The PDK used here is ASAP7 with modified .lib files: the timing, capacitance and power values were changed, while the .lef, .gds and wire RC files are unchanged. All results below are for the modified .lib, and differ from what the original PDK gives.

<file path="src/rtl/dmem_arbiter.sv">
// Shares one synchronous data RAM and the LED/switch registers between the CPU LSU (port 0)
// and the debug loader (port 1): round-robin arbitration plus an exclusive lock for port 1.
module dmem_arbiter #(
  parameter int unsigned       ADDR_W   = 32,
  parameter int unsigned       DATA_W   = 32,
  parameter logic [ADDR_W-1:0] LED_ADDR = 32'h0000_1000,
  parameter logic [ADDR_W-1:0] SW_ADDR  = 32'h0000_1004
) (
  input  logic              clk,
  input  logic              reset,
  input  logic              m0_req,
  input  logic              m0_we,
  input  logic [ADDR_W-1:0] m0_addr,
  input  logic [DATA_W-1:0] m0_wdata,
  input  logic              m1_req,
  input  logic              m1_we,
  input  logic [ADDR_W-1:0] m1_addr,
  input  logic [DATA_W-1:0] m1_wdata,
  input  logic              m1_lock,
  output logic              m0_ready,
  output logic              m1_ready,
  output logic              m0_rvalid,
  output logic              m1_rvalid,
  output logic [DATA_W-1:0] m0_rdata,
  output logic [DATA_W-1:0] m1_rdata,
  output logic              mem_en,
  output logic              mem_we,
  output logic [ADDR_W-1:0] mem_addr,
  output logic [DATA_W-1:0] mem_wdata,
  input  logic [DATA_W-1:0] mem_rdata,
  input  logic [7:0]        sw,
  output logic [7:0]        leds_out
);

  typedef enum logic [0:0] {
    ST_RR   = 1'b0,
    ST_LOCK = 1'b1
  } state_t;

  state_t            state_r, state_nxt_s;
  logic              last_grant_r;
  logic [7:0]        leds_r;
  logic              tag_valid_r, tag_port_r, tag_io_r;
  logic [DATA_W-1:0] io_data_r;

  logic              lock_hold_s, arb_last_s, grant0_s, grant1_s, any_grant_s;
  logic              sel_we_s, led_hit_s, sw_hit_s, io_hit_s;
  logic [ADDR_W-1:0] sel_addr_s;
  logic [DATA_W-1:0] sel_wdata_s, resp_data_s;

  // Arbitration and next-state; leaving LOCK arbitrates as RR with port 1 counted as last winner.
  always_comb begin
    lock_hold_s = 1'b0;
    arb_last_s  = last_grant_r;
    grant0_s    = 1'b0;
    grant1_s    = 1'b0;
    state_nxt_s = state_r;
    if (state_r == ST_LOCK) begin
      lock_hold_s = m1_lock;
      arb_last_s  = 1'b1;
    end else begin
      lock_hold_s = 1'b0;
      arb_last_s  = last_grant_r;
    end
    if (!reset) begin
      grant0_s = 1'b0;
      grant1_s = 1'b0;
    end else if (lock_hold_s) begin
      grant0_s = 1'b0;
      grant1_s = m1_req;
    end else if (m0_req && m1_req) begin
      grant0_s = arb_last_s;
      grant1_s = !arb_last_s;
    end else begin
      grant0_s = m0_req;
      grant1_s = m1_req;
    end
    case (state_r)
      ST_RR:   state_nxt_s = (grant1_s && m1_lock) ? ST_LOCK : ST_RR;
      ST_LOCK: state_nxt_s = m1_lock ? ST_LOCK : ST_RR;
      default: state_nxt_s = ST_RR;
    endcase
  end

  // Route the granted port and decode its word address against the I/O registers.
  always_comb begin
    any_grant_s = grant0_s | grant1_s;
    if (grant1_s) begin
      sel_we_s    = m1_we;
      sel_addr_s  = m1_addr;
      sel_wdata_s = m1_wdata;
    end else begin
      sel_we_s    = m0_we;
      sel_addr_s  = m0_addr;
      sel_wdata_s = m0_wdata;
    end
    led_hit_s = (sel_addr_s[ADDR_W-1:2] == LED_ADDR[ADDR_W-1:2]);
    sw_hit_s  = (sel_addr_s[ADDR_W-1:2] == SW_ADDR[ADDR_W-1:2]);
    io_hit_s  = led_hit_s | sw_hit_s;
    mem_en    = any_grant_s & !io_hit_s;
    mem_we    = mem_en & sel_we_s;
    if (mem_en) begin
      mem_addr  = sel_addr_s;
      mem_wdata = sel_wdata_s;
    end else begin
      mem_addr  = {ADDR_W{1'b0}};
      mem_wdata = {DATA_W{1'b0}};
    end
  end

  // Read response steering from the registered tag; rdata is forced to zero without rvalid.
  always_comb begin
    resp_data_s = tag_io_r ? io_data_r : mem_rdata;
    m0_rvalid   = tag_valid_r & !tag_port_r;
    m1_rvalid   = tag_valid_r & tag_port_r;
    m0_rdata    = m0_rvalid ? resp_data_s : {DATA_W{1'b0}};
    m1_rdata    = m1_rvalid ? resp_data_s : {DATA_W{1'b0}};
  end

  assign m0_ready = grant0_s;
  assign m1_ready = grant1_s;
  assign leds_out = leds_r;

  // State, round-robin history, LED register and pending read tag.
  always_ff @(posedge clk) begin
    if (!reset) begin
      state_r      <= ST_RR;
      last_grant_r <= 1'b1;
      leds_r       <= 8'h00;
      tag_valid_r  <= 1'b0;
      tag_port_r   <= 1'b0;
      tag_io_r     <= 1'b0;
      io_data_r    <= {DATA_W{1'b0}};
    end else begin
      state_r <= state_nxt_s;
      if (any_grant_s) begin
        last_grant_r <= grant1_s;
      end
      if (any_grant_s && sel_we_s && led_hit_s) begin
        leds_r <= sel_wdata_s[7:0];
      end
      tag_valid_r <= any_grant_s & !sel_we_s;
      tag_port_r  <= grant1_s;
      tag_io_r    <= io_hit_s;
      io_data_r   <= led_hit_s ? {{(DATA_W-8){1'b0}}, leds_r} : {{(DATA_W-8){1'b0}}, sw};
    end
  end

endmodule

</file>
<file path="config.mk">
export PLATFORM = asap7
export DESIGN_NAME = dmem_arbiter
export DESIGN_NICKNAME = d
export VERILOG_FILES = /design/src/rtl/dmem_arbiter.sv
export SDC_FILE = /design/constraint.sdc
export NUM_CORES = 1
export LEC_CHECK = 0
export ABC_AREA = 1
export BUFFER_PORTS_ARGS = -buffer_cell BUFx2_ASAP7_75t_R
export CAP_MARGIN = 25
export CORE_ASPECT_RATIO = 0.6
export CORE_UTILIZATION = 50
export CORNER = TC
export CTS_CLUSTER_DIAMETER = 40
export DETAILED_ROUTE_END_ITERATION = 16
export GPL_TIMING_DRIVEN = 0
export HOLD_SLACK_MARGIN = 2.0
export PLACE_DENSITY = 0.94
export SLEW_MARGIN = 25
export SYNTH_ARGS = -nofsm -noshare
export SYNTH_HDL_FRONTEND = slang
export SYNTH_SLANG_ARGS = --single-unit
export TC_NLDM_LIB_FILES = /design/modified/asap7sc7p5t_AO_RVT_TT_nldm_211120.lib /design/modified/asap7sc7p5t_INVBUF_RVT_TT_nldm_220122.lib /design/modified/asap7sc7p5t_OA_RVT_TT_nldm_211120.lib /design/modified/asap7sc7p5t_SIMPLE_RVT_TT_nldm_211120.lib /design/modified/asap7sc7p5t_SEQ_RVT_TT_nldm_220123.lib
</file>
<file path="constraint.sdc">
# times in ps, capacitances in fF
create_clock -name clk -period 695 [get_ports clk]
set_input_delay 69.5 -clock clk [delete_from_list [all_inputs] [get_ports clk]]
set_output_delay 69.5 -clock clk [all_outputs]
set_load 2 [all_outputs]
</file>
<file path="asap7_excerpts/config.mk">
# Excerpt of asap7/config.mk
# A value set with ?= is a default, which the design's own settings replace.
export DONT_USE_CELLS          = *x1p*_ASAP7* *xp*_ASAP7*
export DONT_USE_CELLS          += SDF* ICG*
export IO_PLACER_H             ?= M4
export IO_PLACER_V             ?= M5
export MIN_ROUTING_LAYER       ?= M2
export MIN_CLK_ROUTING_LAYER   ?= M4
export MAX_ROUTING_LAYER       ?= M7
</file>
<file path="asap7_excerpts/tech.lef">
# Excerpt of asap7/lef/asap7_tech_1x_201209.lef
LAYER M1
  TYPE ROUTING ;
  DIRECTION VERTICAL ;
  PITCH 0.036 ;
  WIDTH 0.018 ;
END M1
LAYER M2
  TYPE ROUTING ;
  DIRECTION HORIZONTAL ;
  WIDTH 0.018 ;
  PITCH 0.045 0.036 ;
END M2
LAYER M3
  TYPE ROUTING ;
  DIRECTION VERTICAL ;
  PITCH 0.036 ;
  WIDTH 0.018 ;
END M3
LAYER M4
  TYPE ROUTING ;
  DIRECTION HORIZONTAL ;
  PITCH 0.048 ;
  WIDTH 0.024 ;
END M4
LAYER M5
  TYPE ROUTING ;
  DIRECTION VERTICAL ;
  PITCH 0.048 ;
  WIDTH 0.024 ;
END M5
LAYER M6
  TYPE ROUTING ;
  DIRECTION HORIZONTAL ;
  PITCH 0.064 ;
  WIDTH 0.032 ;
END M6
LAYER M7
  TYPE ROUTING ;
  DIRECTION VERTICAL ;
  PITCH 0.064 ;
  WIDTH 0.032 ;
  TYPE ROUTING ;
  DIRECTION VERTICAL ;
END M7
# Excerpt of asap7/lef/asap7sc7p5t_28_R_1x_220121a.lef
SITE asap7sc7p5t
  CLASS CORE ;
  SIZE 0.054 BY 0.270 ;
END asap7sc7p5t
</file>
<file path="asap7_excerpts/setRC.tcl">
# Excerpt of asap7/setRC.tcl
# kohm/um and fF/um, for estimates until the routed wires are extracted.
set_layer_rc -layer M2 -resistance 4.62311E-02 -capacitance 1.84542E-01
set_layer_rc -layer M3 -resistance 3.63251E-02 -capacitance 1.53955E-01
set_layer_rc -layer M4 -resistance 2.03083E-02 -capacitance 1.89434E-01
set_layer_rc -layer M5 -resistance 1.93005E-02 -capacitance 1.71593E-01
set_layer_rc -layer M6 -resistance 1.18619E-02 -capacitance 1.76146E-01
set_layer_rc -layer M7 -resistance 1.25311E-02 -capacitance 1.47030E-01
set_wire_rc -signal -resistance 3.23151E-02 -capacitance 1.73323E-01
set_wire_rc -clock -resistance 5.13971E-02 -capacitance 1.44549E-01
</file>
<file path="asap7_excerpts/modified/cells.lib">
/* Modified .lib (not the original ASAP7 values) */
/* Excerpt of the modified library that the flow read. Cells: for some kinds of gate, the type with
   the most instances after synthesis of the first run. Some cells of the worst setup path after
   layout of the first run are included. Some of that path's arcs have their delay table, with only
   the index points near the path's slews and loads. Further tables are examples, with their first
   few index points only. Units and nominal conditions, the same in each file, are given once.
   Everything else is left out. */
/* /design/modified/asap7sc7p5t_AO_RVT_TT_nldm_211120.lib (modified) */
library (asap7sc7p5t_AO_RVT_TT_nldm_211120) {
  delay_model : table_lookup;
  capacitive_load_unit (1,ff);
  leakage_power_unit : "1pW";
  time_unit : "1ps";
  voltage_unit : "1V";
  nom_voltage : 0.7;
  lu_table_template (delay_template_7x7_x1) {
    variable_1 : input_net_transition;
    variable_2 : total_output_net_capacitance;
  }
  cell (AO21x1_ASAP7_75t_R) {
    area : 0.08748;
    leakage_power () {
      value : 144.386;
    }
    pin (Y) {
      direction : output;
      function : "(A1 * A2) + (B)";
      max_capacitance : 46.08;
      timing () {
        related_pin : "A1";
        timing_sense : positive_unate;
        timing_type : combinational;
        cell_rise (delay_template_7x7_x1) {
          index_1 ("5, 10");
          index_2 ("0.72, 1.44");
          values ( \
            "15.3139, 18.3197", \
            "16.3315, 19.3358" \
          );
        }
      }
    }
    pin (A1) {
      direction : input;
      capacitance : 0.467061;
      rise_capacitance : 0.467061;
      fall_capacitance : 0.459882;
    }
    pin (A2) {
      direction : input;
      capacitance : 0.478817;
      rise_capacitance : 0.478817;
      fall_capacitance : 0.478472;
    }
    pin (B) {
      direction : input;
      capacitance : 0.479419;
      rise_capacitance : 0.474188;
      fall_capacitance : 0.479419;
    }
  }
}
/* /design/modified/asap7sc7p5t_INVBUF_RVT_TT_nldm_220122.lib (modified) */
library (asap7sc7p5t_INVBUF_RVT_TT_nldm_211120) {
  lu_table_template (delay_template_7x7_x1) {
    variable_1 : input_net_transition;
    variable_2 : total_output_net_capacitance;
  }
  cell (BUFx12f_ASAP7_75t_R) {
    area : 0.26244;
    pin (Y) {
      direction : output;
      function : "A";
      max_capacitance : 368.64;
      timing () {
        related_pin : "A";
        timing_sense : positive_unate;
        timing_type : combinational;
        cell_rise (delay_template_7x7_x1) {
          index_1 ("10, 20, 40");
          index_2 ("5.76, 11.52, 23.04");
          values ( \
            "11.5335, 13.292, 16.353", \
            "13.7319, 15.482, 18.5452", \
            "17.0422, 18.8376, 21.9628" \
          );
        }
      }
    }
    pin (A) {
      direction : input;
      capacitance : 2.31945;
      rise_capacitance : 2.31945;
      fall_capacitance : 2.318;
    }
  }
  cell (BUFx2_ASAP7_75t_R) {
    area : 0.0729;
    leakage_power () {
      value : 111.869;
    }
    pin (Y) {
      direction : output;
      function : "A";
      max_capacitance : 92.16;
    }
    pin (A) {
      direction : input;
      capacitance : 0.528936;
      rise_capacitance : 0.528936;
      fall_capacitance : 0.528888;
    }
  }
  cell (INVx1_ASAP7_75t_R) {
    area : 0.04374;
    leakage_power () {
      value : 47.0661;
    }
    pin (Y) {
      direction : output;
      function : "!A";
      max_capacitance : 46.08;
      timing () {
        related_pin : "A";
        timing_sense : negative_unate;
        timing_type : combinational;
        cell_fall (delay_template_7x7_x1) {
          index_1 ("20, 40, 80");
          index_2 ("0.72, 1.44");
          values ( \
            "5.45729, 7.22212", \
            "7.16526, 9.6242", \
            "9.37305, 12.8077" \
          );
        }
      }
    }
    pin (A) {
      direction : input;
      capacitance : 0.570334;
      rise_capacitance : 0.570334;
      fall_capacitance : 0.570075;
    }
  }
}
/* /design/modified/asap7sc7p5t_OA_RVT_TT_nldm_211120.lib (modified) */
library (asap7sc7p5t_OA_RVT_TT_nldm_211120) {
  lu_table_template (delay_template_7x7_x1) {
    variable_1 : input_net_transition;
    variable_2 : total_output_net_capacitance;
  }
  cell (OAI21x1_ASAP7_75t_R) {
    area : 0.11664;
    leakage_power () {
      value : 155.494;
    }
    pin (Y) {
      direction : output;
      function : "(!A1 * !A2) + (!B)";
      max_capacitance : 46.08;
      timing () {
        related_pin : "A1";
        timing_sense : negative_unate;
        timing_type : combinational;
        cell_rise (delay_template_7x7_x1) {
          index_1 ("5, 10");
          index_2 ("1.44, 2.88");
          values ( \
            "11.2042, 16.0116", \
            "12.518, 17.3557" \
          );
        }
      }
    }
    pin (A1) {
      direction : input;
      capacitance : 1.02341;
      rise_capacitance : 1.02341;
      fall_capacitance : 1.00929;
    }
    pin (A2) {
      direction : input;
      capacitance : 0.876297;
      rise_capacitance : 0.876297;
      fall_capacitance : 0.876228;
    }
    pin (B) {
      direction : input;
      capacitance : 1.15063;
      rise_capacitance : 1.14867;
      fall_capacitance : 1.15063;
    }
  }
}
/* /design/modified/asap7sc7p5t_SIMPLE_RVT_TT_nldm_211120.lib (modified) */
library (asap7sc7p5t_SIMPLE_RVT_TT_nldm_211120) {
  lu_table_template (delay_template_7x7_x1) {
    variable_1 : input_net_transition;
    variable_2 : total_output_net_capacitance;
  }
  power_lut_template (power_template_7x7_x1) {
    variable_1 : input_transition_time;
    variable_2 : total_output_net_capacitance;
  }
  cell (AND3x1_ASAP7_75t_R) {
    area : 0.08748;
    leakage_power () {
      value : 93.7068;
    }
    pin (Y) {
      direction : output;
      function : "(A * B * C)";
      max_capacitance : 46.08;
      internal_power () {
        related_pin : "C";
        rise_power (power_template_7x7_x1) {
          index_1 ("5, 10");
          index_2 ("0.72, 1.44");
          values ( \
            "0.110572, 0.115396", \
            "0.106936, 0.111538" \
          );
        }
      }
    }
    pin (A) {
      direction : input;
      capacitance : 0.483599;
      rise_capacitance : 0.483064;
      fall_capacitance : 0.483599;
    }
    pin (B) {
      direction : input;
      capacitance : 0.453472;
      rise_capacitance : 0.453472;
      fall_capacitance : 0.443703;
    }
    pin (C) {
      direction : input;
      capacitance : 0.452878;
      rise_capacitance : 0.452878;
      fall_capacitance : 0.442207;
    }
  }
  cell (AND3x4_ASAP7_75t_R) {
    area : 0.20412;
    pin (Y) {
      direction : output;
      function : "(A * B * C)";
      max_capacitance : 184.32;
      timing () {
        related_pin : "A";
        timing_sense : positive_unate;
        timing_type : combinational;
        cell_rise (delay_template_7x7_x1) {
          index_1 ("10, 20");
          index_2 ("2.88, 5.76");
          values ( \
            "24.1164, 27.7773", \
            "26.7193, 30.5031" \
          );
        }
      }
    }
    pin (A) {
      direction : input;
      capacitance : 0.815827;
      rise_capacitance : 0.814666;
      fall_capacitance : 0.815827;
    }
    pin (B) {
      direction : input;
      capacitance : 0.781331;
      rise_capacitance : 0.781331;
      fall_capacitance : 0.751425;
    }
    pin (C) {
      direction : input;
      capacitance : 0.807529;
      rise_capacitance : 0.807529;
      fall_capacitance : 0.776754;
    }
  }
  cell (NAND2x1_ASAP7_75t_R) {
    area : 0.08748;
    leakage_power () {
      value : 67.5143;
    }
    pin (Y) {
      direction : output;
      function : "(!A) + (!B)";
      max_capacitance : 46.08;
      internal_power () {
        related_pin : "B";
        rise_power (power_template_7x7_x1) {
          index_1 ("5, 10");
          index_2 ("0.72, 1.44, 2.88");
          values ( \
            "0.186139, 0.193544, 0.199541", \
            "0.178816, 0.184618, 0.191328" \
          );
        }
      }
    }
    pin (A) {
      direction : input;
      capacitance : 0.663423;
      rise_capacitance : 0.663423;
      fall_capacitance : 0.639161;
    }
    pin (B) {
      direction : input;
      capacitance : 0.663522;
      rise_capacitance : 0.662525;
      fall_capacitance : 0.663522;
    }
  }
  cell (NAND2x2_ASAP7_75t_R) {
    area : 0.1458;
    pin (Y) {
      direction : output;
      function : "(!A) + (!B)";
      max_capacitance : 92.16;
      timing () {
        related_pin : "B";
        timing_sense : negative_unate;
        timing_type : combinational;
        cell_fall (delay_template_7x7_x1) {
          index_1 ("5, 10, 20");
          index_2 ("1.44, 2.88");
          values ( \
            "5.62019, 7.40732", \
            "6.95533, 8.79413", \
            "8.70803, 11.1507" \
          );
        }
      }
    }
    pin (A) {
      direction : input;
      capacitance : 1.28777;
      rise_capacitance : 1.28777;
      fall_capacitance : 1.23785;
    }
    pin (B) {
      direction : input;
      capacitance : 1.36648;
      rise_capacitance : 1.36555;
      fall_capacitance : 1.36648;
    }
  }
  cell (NOR2x1_ASAP7_75t_R) {
    area : 0.08748;
    leakage_power () {
      value : 61.5471;
    }
    pin (Y) {
      direction : output;
      function : "(!A * !B)";
      max_capacitance : 46.08;
      timing () {
        related_pin : "B";
        timing_sense : negative_unate;
        timing_type : combinational;
        cell_fall (delay_template_7x7_x1) {
          index_1 ("10, 20, 40");
          index_2 ("1.44, 2.88, 5.76");
          values ( \
            "9.69503, 13.8136, 21.6541", \
            "12.4606, 16.6883, 24.6112", \
            "16.4425, 22.0116, 30.5708" \
          );
        }
      }
    }
    pin (A) {
      direction : input;
      capacitance : 0.690938;
      rise_capacitance : 0.664983;
      fall_capacitance : 0.690938;
    }
    pin (B) {
      direction : input;
      capacitance : 0.701854;
      rise_capacitance : 0.701854;
      fall_capacitance : 0.70015;
    }
  }
  cell (OR3x1_ASAP7_75t_R) {
    area : 0.08748;
    leakage_power () {
      value : 79.0292;
    }
    pin (Y) {
      direction : output;
      function : "(A) + (B) + (C)";
      max_capacitance : 46.08;
      timing () {
        related_pin : "A";
        timing_sense : positive_unate;
        timing_type : combinational;
        cell_rise (delay_template_7x7_x1) {
          index_1 ("5, 10, 20");
          index_2 ("0.72, 1.44");
          values ( \
            "9.57938, 11.7828", \
            "10.7859, 12.9851", \
            "12.8559, 15.0605" \
          );
        }
      }
    }
    pin (A) {
      direction : input;
      capacitance : 0.473207;
      rise_capacitance : 0.473207;
      fall_capacitance : 0.47153;
    }
    pin (B) {
      direction : input;
      capacitance : 0.44245;
      rise_capacitance : 0.433394;
      fall_capacitance : 0.44245;
    }
    pin (C) {
      direction : input;
      capacitance : 0.442678;
      rise_capacitance : 0.432778;
      fall_capacitance : 0.442678;
    }
  }
}
/* /design/modified/asap7sc7p5t_SEQ_RVT_TT_nldm_220123.lib (modified) */
library (asap7sc7p5t_SEQ_RVT_TT_nldm_220123) {
  lu_table_template (delay_template_7x7) {
    variable_1 : input_net_transition;
    variable_2 : total_output_net_capacitance;
  }
  power_lut_template (passive_power_template_7x1) {
    variable_1 : input_transition_time;
  }
  cell (DFFHQNx1_ASAP7_75t_R) {
    area : 0.2916;
    leakage_power () {
      value : 264.198;
    }
    pin (QN) {
      direction : output;
      function : "IQN";
      max_capacitance : 46.08;
      timing () {
        related_pin : "CLK";
        timing_sense : non_unate;
        timing_type : rising_edge;
        cell_fall (delay_template_7x7) {
          index_1 ("5, 10, 20");
          index_2 ("2.88, 5.76");
          values ( \
            "55.9977, 67.8026", \
            "57.6489, 69.4543", \
            "60.7566, 72.5649" \
          );
        }
      }
    }
    pin (CLK) {
      direction : input;
      capacitance : 0.351305;
      rise_capacitance : 0.351106;
      fall_capacitance : 0.351305;
      internal_power () {
        when : "(!D * !QN)";
        fall_power (passive_power_template_7x1) {
          index_1 ("5, 10, 20");
          values ( \
            "0.579575, 0.576109, 0.570151" \
          );
        }
      }
    }
    pin (D) {
      direction : input;
      capacitance : 0.413528;
      rise_capacitance : 0.413528;
      fall_capacitance : 0.411222;
    }
    ff (IQN,IQNN) {
      clocked_on : "CLK";
      next_state : "!D";
    }
  }
}
</file>
# results with the modified .lib
* Word-level counts from Yosys, hierarchy flattened *
Cells that the tools add are included.

word-level totals
  flip-flop bits (word level) = 45
  latch bits = 0
  memory bits (writable) = 0
  logic and storage cells = 45
  memories kept = 0
  memory bits (read-only) = 0
  bits of input ports = 175

cells by class
  shifts and indexed selects = 0
  reduce and logical (&&, ||, !) cells = 8
  multiplexer cells = 20
  $lt $le $gt $ge = 0
  $add $sub $neg = 0
  bitwise operators = 8
  $mul = 0
  eq/ne operators = 2
  div/mod/pow operators = 0

operators with widths
  cell                                              count
  two-way mux 32 bit                                7
  == test 30 x 11 -> 1 bit (second input constant)  2
  two-way mux 1 bit                                 11
  two-way mux 8 bit                                 1
  bitwise AND 1 bit                                 5
  logical AND 1 bit                                 4
  logical NOT 1 bit                                 4
  OR 1 bit                                          2
  one-hot mux 1 bit (2 select lines)                1
  NOT 1 bit                                         1

* Longest topological paths before layout *
Gate-level depths: netlist of the first run.

  depth after elaboration = 11
  depth in mapped cells = 18
  depth with buffers taken out = 15

* Worst setup path before layout of the first run *
Ideal clock, no wire load.

  path type = in2out
  from = in m1_req
  to = out mem_wdata[15]
  arrival time = 264.4 ps
  buffers on the path = 3
  stages on the path = 16
  setup slack = 361.1 ps
  data required time = 625.5 ps
  cells stage by stage = NAND2x1 > INVx2 > OAI21x1 > BUFx6f > NAND2x1 > NAND2x1 > NAND2x1 > NOR2x2 > NAND2x2 > NOR2x2 > NAND2x2 > INVx2 > NAND2x2 > BUFx6f > BUFx12f > AND3x4

between the ends
  cells in the longest elaborated chain, start to end = 10

RTL lines
  what                                                RTL line  source
  from (decl)                                         15        input logic m1_req,
  logical AND 1 bit                                   71        end else if (m0_req && m1_req) begin
  two-way mux 1 bit                                   71
  two-way mux 1 bit                                   68        end else if (lock_hold_s) begin
  two-way mux 1 bit                                   65        if (!reset) begin
  two-way mux 32 bit                                  88        if (grant1_s) begin
  == test 30 x 11 -> 1 bit, on equally long branches  97, 98
  OR 1 bit                                            99        io_hit_s = led_hit_s | sw_hit_s;
  logical NOT 1 bit                                   100       mem_en = any_grant_s & !io_hit_s;
  bitwise AND 1 bit                                   100
  two-way mux 32 bit (*)                              102       if (mem_en) begin
  to (decl)                                           29        output logic [DATA_W-1:0] mem_wdata,

Every way passes the cells marked *; elsewhere a longest branch is shown, timed or not.

* Final worst setup path of the first run *
  from = reg state_r
  to = out mem_wdata[21]

between the ends
  cells in the longest elaborated chain, start to end = 11

RTL lines
  what                                                RTL line  source
  from (decl)                                         40        state_t state_r, state_nxt_s;
  from (signal assigned)                              135       state_r <= state_nxt_s;
  two-way mux 1 bit                                   58        if (state_r == ST_LOCK) begin
  logical NOT 1 bit                                   73        grant1_s = !arb_last_s;
  two-way mux 1 bit                                   71
  two-way mux 1 bit                                   68
  two-way mux 1 bit                                   65
  two-way mux 32 bit                                  88
  == test 30 x 11 -> 1 bit, on equally long branches  97, 98
  OR 1 bit                                            99
  logical NOT 1 bit                                   100
  bitwise AND 1 bit                                   100
  two-way mux 32 bit (*)                              102

Marked as above.

* The excerpt's cells in the synthesized netlist of the first run *
instances and area
  library cell      count  total area (µm²)
  NAND2x1           115    10.060
  INVx1             77     3.368
  AND3x1            57     4.986
  NOR2x1            42     3.674
  AO21x1            35     3.062
  BUFx2             30     2.187
  DFFHQNx1          21     6.124
  AND3x4            19     3.878
  NAND2x2           15     2.187
  OAI21x1           14     1.633
  BUFx12f           6      1.575
  OR3x1             3      0.262
  other types (16)  165    21.083
  all cells         599    64.079

* Cell delays on the worst setup path of the routed design of the first run *
With extracted wires. A load is pins plus wire; the timer also models wire resistance, so a delay can differ from the table's value at that load.

launch
  path type = reg2out
  clock arrival at the launching flip-flop = 33.9 ps

arc by arc
  library cell  timing arc  transitions  wire delay to the input (ps)  input transition (ps)  fanout  load (fF)  arc delay (ps)
  DFFHQNx1      CLK->QN     rise->fall   0.0                           14.1                   3       3.86       62.7
  NAND2x2       B->Y        fall->rise   0.5                           40.7                   3       3.00       19.3
  INVx1         A->Y        rise->fall   0.1                           21.0                   1       1.14       6.5
  OAI21x1       A1->Y       fall->rise   0.1                           7.1                    2       2.49       15.2
  BUFx6f        A->Y        rise->rise   0.2                           25.3                   10      12.48      18.4
  NAND2x2       B->Y        rise->fall   2.5                           18.1                   1       1.59       8.6
  NAND2x2       B->Y        fall->rise   0.2                           9.5                    2       2.11       9.6
  INVx2         A->Y        rise->fall   0.2                           14.7                   2       1.60       4.6
  NAND2x1       B->Y        fall->rise   0.1                           5.0                    1       0.95       7.9
  NOR2x1        B->Y        rise->fall   0.1                           13.0                   1       1.63       11.0
  NAND2x2       B->Y        fall->rise   0.2                           14.1                   2       2.88       12.3
  NOR2x2        B->Y        rise->fall   0.5                           16.5                   10      10.72      21.0
  NAND2x2       B->Y        fall->rise   0.6                           38.7                   2       1.74       15.6
  INVx2         A->Y        rise->fall   0.1                           16.3                   1       1.40       4.7
  NAND2x2       B->Y        fall->rise   0.1                           4.8                    2       3.39       10.4
  BUFx6f        A->Y        rise->rise   0.5                           18.7                   10      9.98       16.6
  BUFx12f       A->Y        rise->rise   0.3                           13.6                   10      10.67      13.0
  AND3x4        A->Y        rise->rise   2.2                           11.9                   1       0.93       22.1
  BUFx2         A->Y        rise->rise   0.1                           9.4                    1       2.20       13.8

end of the path
  arrival time = 335.7 ps
  data required time = 625.5 ps
  setup slack = 289.8 ps

# results with the modified .lib
==> results_dict.tcl, run 1 <==
set metrics [dict create \
    portBuffers 316 \
    yosys_register_bits 21 \
    p_switching_w 0.0000586 \
    dp.cells 979 \
    ant_nets 0 \
    via_per_inst 6.33 \
    path_buf_inv 7 \
    pwr-share-comb 0.651 \
    wl_m3_um 785 \
    syn_inst 599 \
    top_layer_used "M5" \
    worstPathRequired_ps 626 \
    path_max_fanout 10 \
    setup_viol 0 \
    hold_buffers 0 \
    synth.largest_area_cell "NAND2x1" \
    synth_area_um2 64.1 \
    p_leak_nw 69.7 \
    synth_commonest_cells "115 x NAND2x1, 77 x INVx1, 57 x AND3x1" \
    max_cap_violations 0 \
    ioPinCount 317 \
    worstSetupPathType "flop to primary output" \
    skew_ps 1.72 \
    final_hold_viol_count 0 \
    m2Wirelength_um 658 \
    wl_per_cell_um 1.94 \
    synth.most_common_cell "NAND2x1" \
    max_freq_mhz 2470 \
    drt_iter0_drc 97 \
    cts_buffers 3 \
    yosysWarnings 1 \
    tightestPinTransition_ps 49.1 \
    end_kind "primary output" \
    period_share 0.583 \
    post-route-drc-count 0 \
    areaGrowthSynthToFinish_pct 39.4 \
    rsz0062_at_grt "no" \
    slew_viol_final 0 \
    ys_seq_area_frac 0.0956 \
    place_area_um2 89.0 \
    avgSynthCellArea_um2 0.107 \
    seqPwrFrac 0.235 \
    relSlewSlack 0.847 \
    cts-resized-gates 0 \
    powerDensity_nw_per_um2 1800 \
    p_int_w 0.000102 \
    synthTopCellsByArea "NAND2x1 16%, NAND3x1 11%, DFFHQNx1 9.6%" \
    m4WireLength_um 309 \
    cts_sinks 21 \
    die_area_um2 179 \
    post-cts-setup-buffers 0 \
    die_h_um 10.8 \
    yosysTopAreaCellShare 0.157 \
    diodes 0 \
    synth_fp_nets 774 \
    grt_pass1_vias 6109 \
    final.min_clock_period_ps 405 \
    path_clk_slew_ps 14 \
    synth_ff_type "DFFHQNx1" \
    synth_cell_types 28 \
    path_common_cell "NAND2x2" \
    first_pass_iters 2 \
    overflow 0 \
    nets 1095 \
    critPathSlowestCell "DFFHQNx1" \
    cp-start-kind "flop" \
    drt_wl_total_mm 1.91 \
    cp_data_arrival_time_ps 336 \
    crit_family "simple AND/OR/NAND/NOR gates" \
    switching_share 0.364 \
    clk_latency_ps 34 \
    clockBufferDepth 2 \
    cts_tree "done" \
    dp_hpwl_mm 1.69 \
    instances_no_fill 983 \
    max_stage_delay_ps 63 \
    rows 32 \
    grt.total_usage 0.127 \
    place.gp.congestion 0.576 \
    clock_power_share 0.114 \
    design.core.area_um2 126 \
    hold_class "input pin to flop" \
    cts_max_level 1 \
    grt_pass1_wl_mm 2.92 \
    clockRootBuffer "BUFx4" \
    synth-async-reset-ratio 0 \
    final_area_um2 89.3 \
    drive_gt1_frac 0.531 \
    die_x_um 16.6 \
    status "complete, no violations" \
    vias 6222 \
    final_util 0.709 \
    start_util 0.509 \
    grt_max_degree 13 \
    finalSetupTns_ps 0 \
    irDropWorstVdd_mv 0.791 \
    critical_path.cell_chain "NAND2x2, INVx1, OAI21x1, BUFx6f, NAND2x2, NAND2x2, INVx2, NAND2x1, NOR2x1, NAND2x2, NOR2x2, NAND2x2, INVx2, NAND2x2, BUFx6f, BUFx12f, AND3x4, BUFx2" \
]
worst reg2reg max path: stages (launching register included):
cell,delay (ps)
DFFHQNx1,63
NAND2x2,20
INVx1,7
OAI21x1,15
BUFx6f,18
BUFx6f,18
NAND2x1,9
NAND2x1,21
NOR2x2,16
NAND2x1,18
NOR3x2,28
NAND2x2,28
NAND2x1,12
AOI21x1,11
placed cells by master, fill, tap and decap left out, types with 7 or more instances in the layout:
cell type	n
BUFx2	346
NAND2x1	115
INVx1	77
AND3x1	57
NAND3x1	44
AND2x2	44
NOR2x1	42
AO21x1	35
NOR2x2	25
DFFHQNx1	21
AND3x4	19
AOI21x1	17
NAND2x2	15
OAI21x1	14
OA21x2	8
INVx2	7
cell families after synthesis:
family | count (synthesis) | share of synthesized area
and+or+nand+nor | 374 | 0.649
DFF | 21 | 0.0956
AOI/OAI and AO/OA | 76 | 0.121
buffers and inverters | 128 | 0.134
power by group through the flow:
| stage | Clock, W | Sequential, W | Combinational [W] |
|---|---|---|---|
| global placement | 0 | 0.0000389 | 0.000104 |
| global route | 0.0000196 | 0.0000379 | 0.000109 |
| detailed placement | 0 | 0.0000389 | 0.000105 |
| floorplan | 0 | 0.0000388 | 0.0000663 |
| CTS | 0.0000185 | 0.0000379 | 0.000105 |
| finish | 0.0000183 | 0.0000379 | 0.000105 |
cell type report:
class	instances	area, µm²
Timing Repair Buffer	316	23.0
Inverter	84	3.79
Fill cell	690	36.6
Sequential cell	21	6.12
Clock inverter	1	0.0583
Multi-Input combinational cell	450	49.4
Buffer	44	4.81
Tap cell	64	1.87
Clock buffer	3	0.306
routing by layer:
| metal | vias to the layer above | global-route usage |
|---|---|---|
| M6 | 0 | 0 |
| M4 | 185 | 0.0743 |
| M5 | 0 | 0.0461 |
| M1 | 2516 | - |
| M2 | 2997 | 0.265 |
| M7 | - | 0 |
| M3 | 524 | 0.236 |
per-stage QoR:
step | total power [W] | hold WS, ps | setup WS, ps
final | 0.000161 | 44.1 | 290
after detailed placement | 0.000144 | 56.5 | 313
after floorplan | 0.000105 | 59.6 | 361
after global placement | 0.000142 | 56.4 | 316
after global routing | 0.000167 | 43.7 | 275
after CTS | 0.000161 | 43.6 | 291
flip-flops by register name (all words and copies together), names as in the netlist:
| signal | cells |
|---|---|
| state_r | 1 |
| last_grant_r | 1 |
| tag_valid_r | 1 |
| tag_port_r | 1 |
| tag_io_r | 1 |
| io_data_r | 8 |
| leds_out | 8 |
final timing paths:
check                                  from            end  slack [ps]  cells past startpoint
worst max-delay path                state_r  mem_wdata[21]         290                     18
worst min register to register  leds_out[5]    leds_out[5]          57                      3
worst min-delay path                m1_lock        state_r          44                      3
worst max register to register      state_r   io_data_r[1]         400                     13
No activity file was read; power rests on OpenSTA's default activity.
==> run 2: changes to the inputs <==
--- a/config.mk
+++ b/config.mk
@@ -5,17 +5,17 @@
 export SDC_FILE = /design/constraint.sdc
 export NUM_CORES = 1
 export LEC_CHECK = 0
-export ABC_AREA = 1
+export ABC_AREA = 0
 export BUFFER_PORTS_ARGS = -buffer_cell BUFx2_ASAP7_75t_R
 export CAP_MARGIN = 25
 export CORE_ASPECT_RATIO = 0.6
-export CORE_UTILIZATION = 50
+export CORE_UTILIZATION = 38
 export CORNER = TC
 export CTS_CLUSTER_DIAMETER = 40
 export DETAILED_ROUTE_END_ITERATION = 16
 export GPL_TIMING_DRIVEN = 0
 export HOLD_SLACK_MARGIN = 2.0
-export PLACE_DENSITY = 0.94
+export PLACE_DENSITY = 0.84
 export SLEW_MARGIN = 25
 export SYNTH_ARGS = -nofsm -noshare
 export SYNTH_HDL_FRONTEND = slang
==> constraint.sdc (replaced) <==
# times in ps, capacitances in fF
create_clock -name clk -period 355 [get_ports clk]
set_input_delay 35.5 -clock clk [delete_from_list [all_inputs] [get_ports clk]]
set_output_delay 35.5 -clock clk [all_outputs]
set_load 2 [all_outputs]
# results with the modified .lib
==> run 2 against run 1 <==
  * Clock skew decreased by 0.26 ps
  * Worst hold slack got worse by 25 ps
  * Critical path type unchanged
  * Sequential share of layout area increased by 1.3 points
  * Register-to-register slack got worse by 310 ps
  * Final area decreased by 16%
  * Non-clock buffer count increased by 8
  * First-iteration DRC count rose by 46%
  * Largest cell class unchanged
  * Flip-flop and latch count stayed put
  * Largest power group unchanged
  * Count of clock-buffer cells in the layout stayed put
==> results_dict.tcl, run 2 <==
set metrics [dict create \
    design.core.area_um2 127 \
    synth_cell_types 31 \
    path_clk_slew_ps 14 \
    post-route-drc-count 0 \
    overflow 0 \
    wl_m3_um 751 \
    rows 32 \
    cp_data_arrival_time_ps 312 \
    end_kind "primary output" \
    drt_wl_total_mm 1.99 \
    hold_class "input pin to flop" \
    final_cell_mix "361 x BUFx2, 115 x AND3x1, 93 x AND2x2" \
    worstSetupPathType "flop to primary output" \
    cp-start-kind "flop" \
    clockBufferDepth 2 \
    die_area_um2 182 \
    synth_area_um2 49.6 \
    cts_tree "done" \
    syn_inst 490 \
    m2Wirelength_um 710 \
    portBuffers 316 \
    yosysTopAreaCellShare 0.203 \
    yosys_register_bits 21 \
    place_area_um2 74.5 \
    synthTopCellsByArea "AND3x1 20%, OA21x2 17%, AND2x2 16%" \
    die_h_um 10.9 \
    path_max_fanout 10 \
    skew_ps 1.47 \
    ys_seq_area_frac 0.123 \
    status "complete, no violations" \
    m4WireLength_um 357 \
    diodes 0 \
    yosysWarnings 1 \
    clk_latency_ps 34 \
    die_x_um 16.8 \
    clockRootBuffer "BUFx4" \
    tightestPinTransition_ps 50.1 \
    drt_iter0_drc 142 \
    grt.total_usage 0.124 \
    synth_ff_type "DFFHQNx1" \
    hold_buffers 0 \
    regArea_um2 6.12 \
    p_leak_nw 70.2 \
    fillers 793 \
    period_share 0.978 \
    slew_viol_final 0 \
    final_common_cell "BUFx2" \
    cts_buffers 3 \
    first_pass_iters 3 \
    cts_sinks 21 \
    final_area_um2 75.0 \
    drive_gt1_frac 0.705 \
    final_util 0.591 \
    final.min_clock_period_ps 347 \
    synth-async-reset-ratio 0 \
    synth.most_common_cell "AND3x1" \
    powerDensity_nw_per_um2 3820 \
    irDropWorstVdd_mv 1.74 \
    start_util 0.391 \
    grt_pass1_wl_mm 2.95 \
    grt_pass1_vias 5659 \
    ant_nets 0 \
    relSlewSlack 0.843 \
    dp_hpwl_mm 1.70 \
    areaGrowthSynthToFinish_pct 51.1 \
    worstPathRequired_ps 320 \
    synth_commonest_cells "115 x AND3x1, 93 x AND2x2, 83 x OA21x2" \
    avgSynthCellArea_um2 0.101 \
    max_freq_mhz 2880 \
    max_cap_violations 0 \
    via_per_inst 7.15 \
    place.gp.congestion 0.581 \
    cts_max_level 1 \
    nets 987 \
    setup_viol 0 \
    final_hold_viol_count 0 \
    wl_per_cell_um 2.27 \
    multi_input_area_um2 38.7 \
    vias 6260 \
    reg2reg_slack_ps 88 \
    synth.largest_area_cell "AND3x1" \
    ioPinCount 317 \
    synth_fp_nets 665 \
    grt_max_degree 13 \
]
==> run 2: power breakdown <==
part	leakage, nW	internal [W]	switching (W)	total (W)
registers	5.39	0.0000730	0.00000114	0.0000742
logic	64.5	0.000103	0.0000748	0.000178
clock network	0.341	0.0000176	0.0000171	0.0000347
total	70.2	0.000194	0.0000931	0.000287
==> run 2: cell families (layout without fill, tap and decap cells) <==
logic type / after synthesis / in the layout / share of synthesized area
flops: 21 / 21 / 0.123
buf+inv: 71 / 392 / 0.0981
compound gates: 140 / 140 / 0.310
simple gates: 258 / 258 / 0.468
==> run 2: routing by layer <==
| metal | track usage | vias up |
|---|---|---|
| M1 | - | 2393 |
| M2 | 0.289 | 3069 |
| M3 | 0.204 | 629 |
| M4 | 0.0628 | 167 |
| M5 | 0.0579 | 2 |
| M6 | 0 | 0 |
| M7 | 0 | - |
==> run 2: what timing repair did <==
action                                 CTS  global route
setup buffers                            0             1
resized for setup                        0             0
endpoints found under the hold margin    0             0
setup endpoints to repair                0            40
==> run 2: final timing paths <==
check / end / from / depth (start not counted)
setup / recovery: mem_wdata[19] / state_r / 9
hold / removal: state_r / m1_lock / 2
setup reg to reg: io_data_r[7] / state_r / 7
hold reg to reg: last_grant_r / last_grant_r / 2
==> run 2: critical path: stages (launching register included) <==
cell,delay [ps]
DFFHQNx1,59
NAND2x1,11
OA211x2,40
OR5x1,40
AO22x2,28
OA21x2,22
BUFx3,18
BUFx2,23
OA21x2,18
BUFx2,14
==> run 2: through the flow <==
stage | cells | worst slack (ps) | setup TNS, ps | hold WS [ps] | total power, W
CTS | 874 | 9.00 | 0 | 18.8 | 0.000286
global placement | 870 | 47.5 | 0 | 56.1 | 0.000252
global route | 875 | -0.472 | -1.01 | 17.8 | 0.000296
finish | 875 | 7.86 | 0 | 18.9 | 0.000287
detailed placement | 870 | 46.9 | 0 | 55.6 | 0.000252
floorplan | 490 | 76.3 | 0 | 40.9 | 0.000178
==> run 2: area by class of cell <==
type | instances | area share
Inverter | 20 | 0.0119
Clock buffer | 3 | 0.00408
Multi-Input combinational cell | 398 | 0.515
Clock inverter | 1 | 0.000778
Timing Repair Buffer | 317 | 0.308
Sequential cell | 21 | 0.0816
Tap cell | 64 | 0.0249
Buffer | 51 | 0.0531
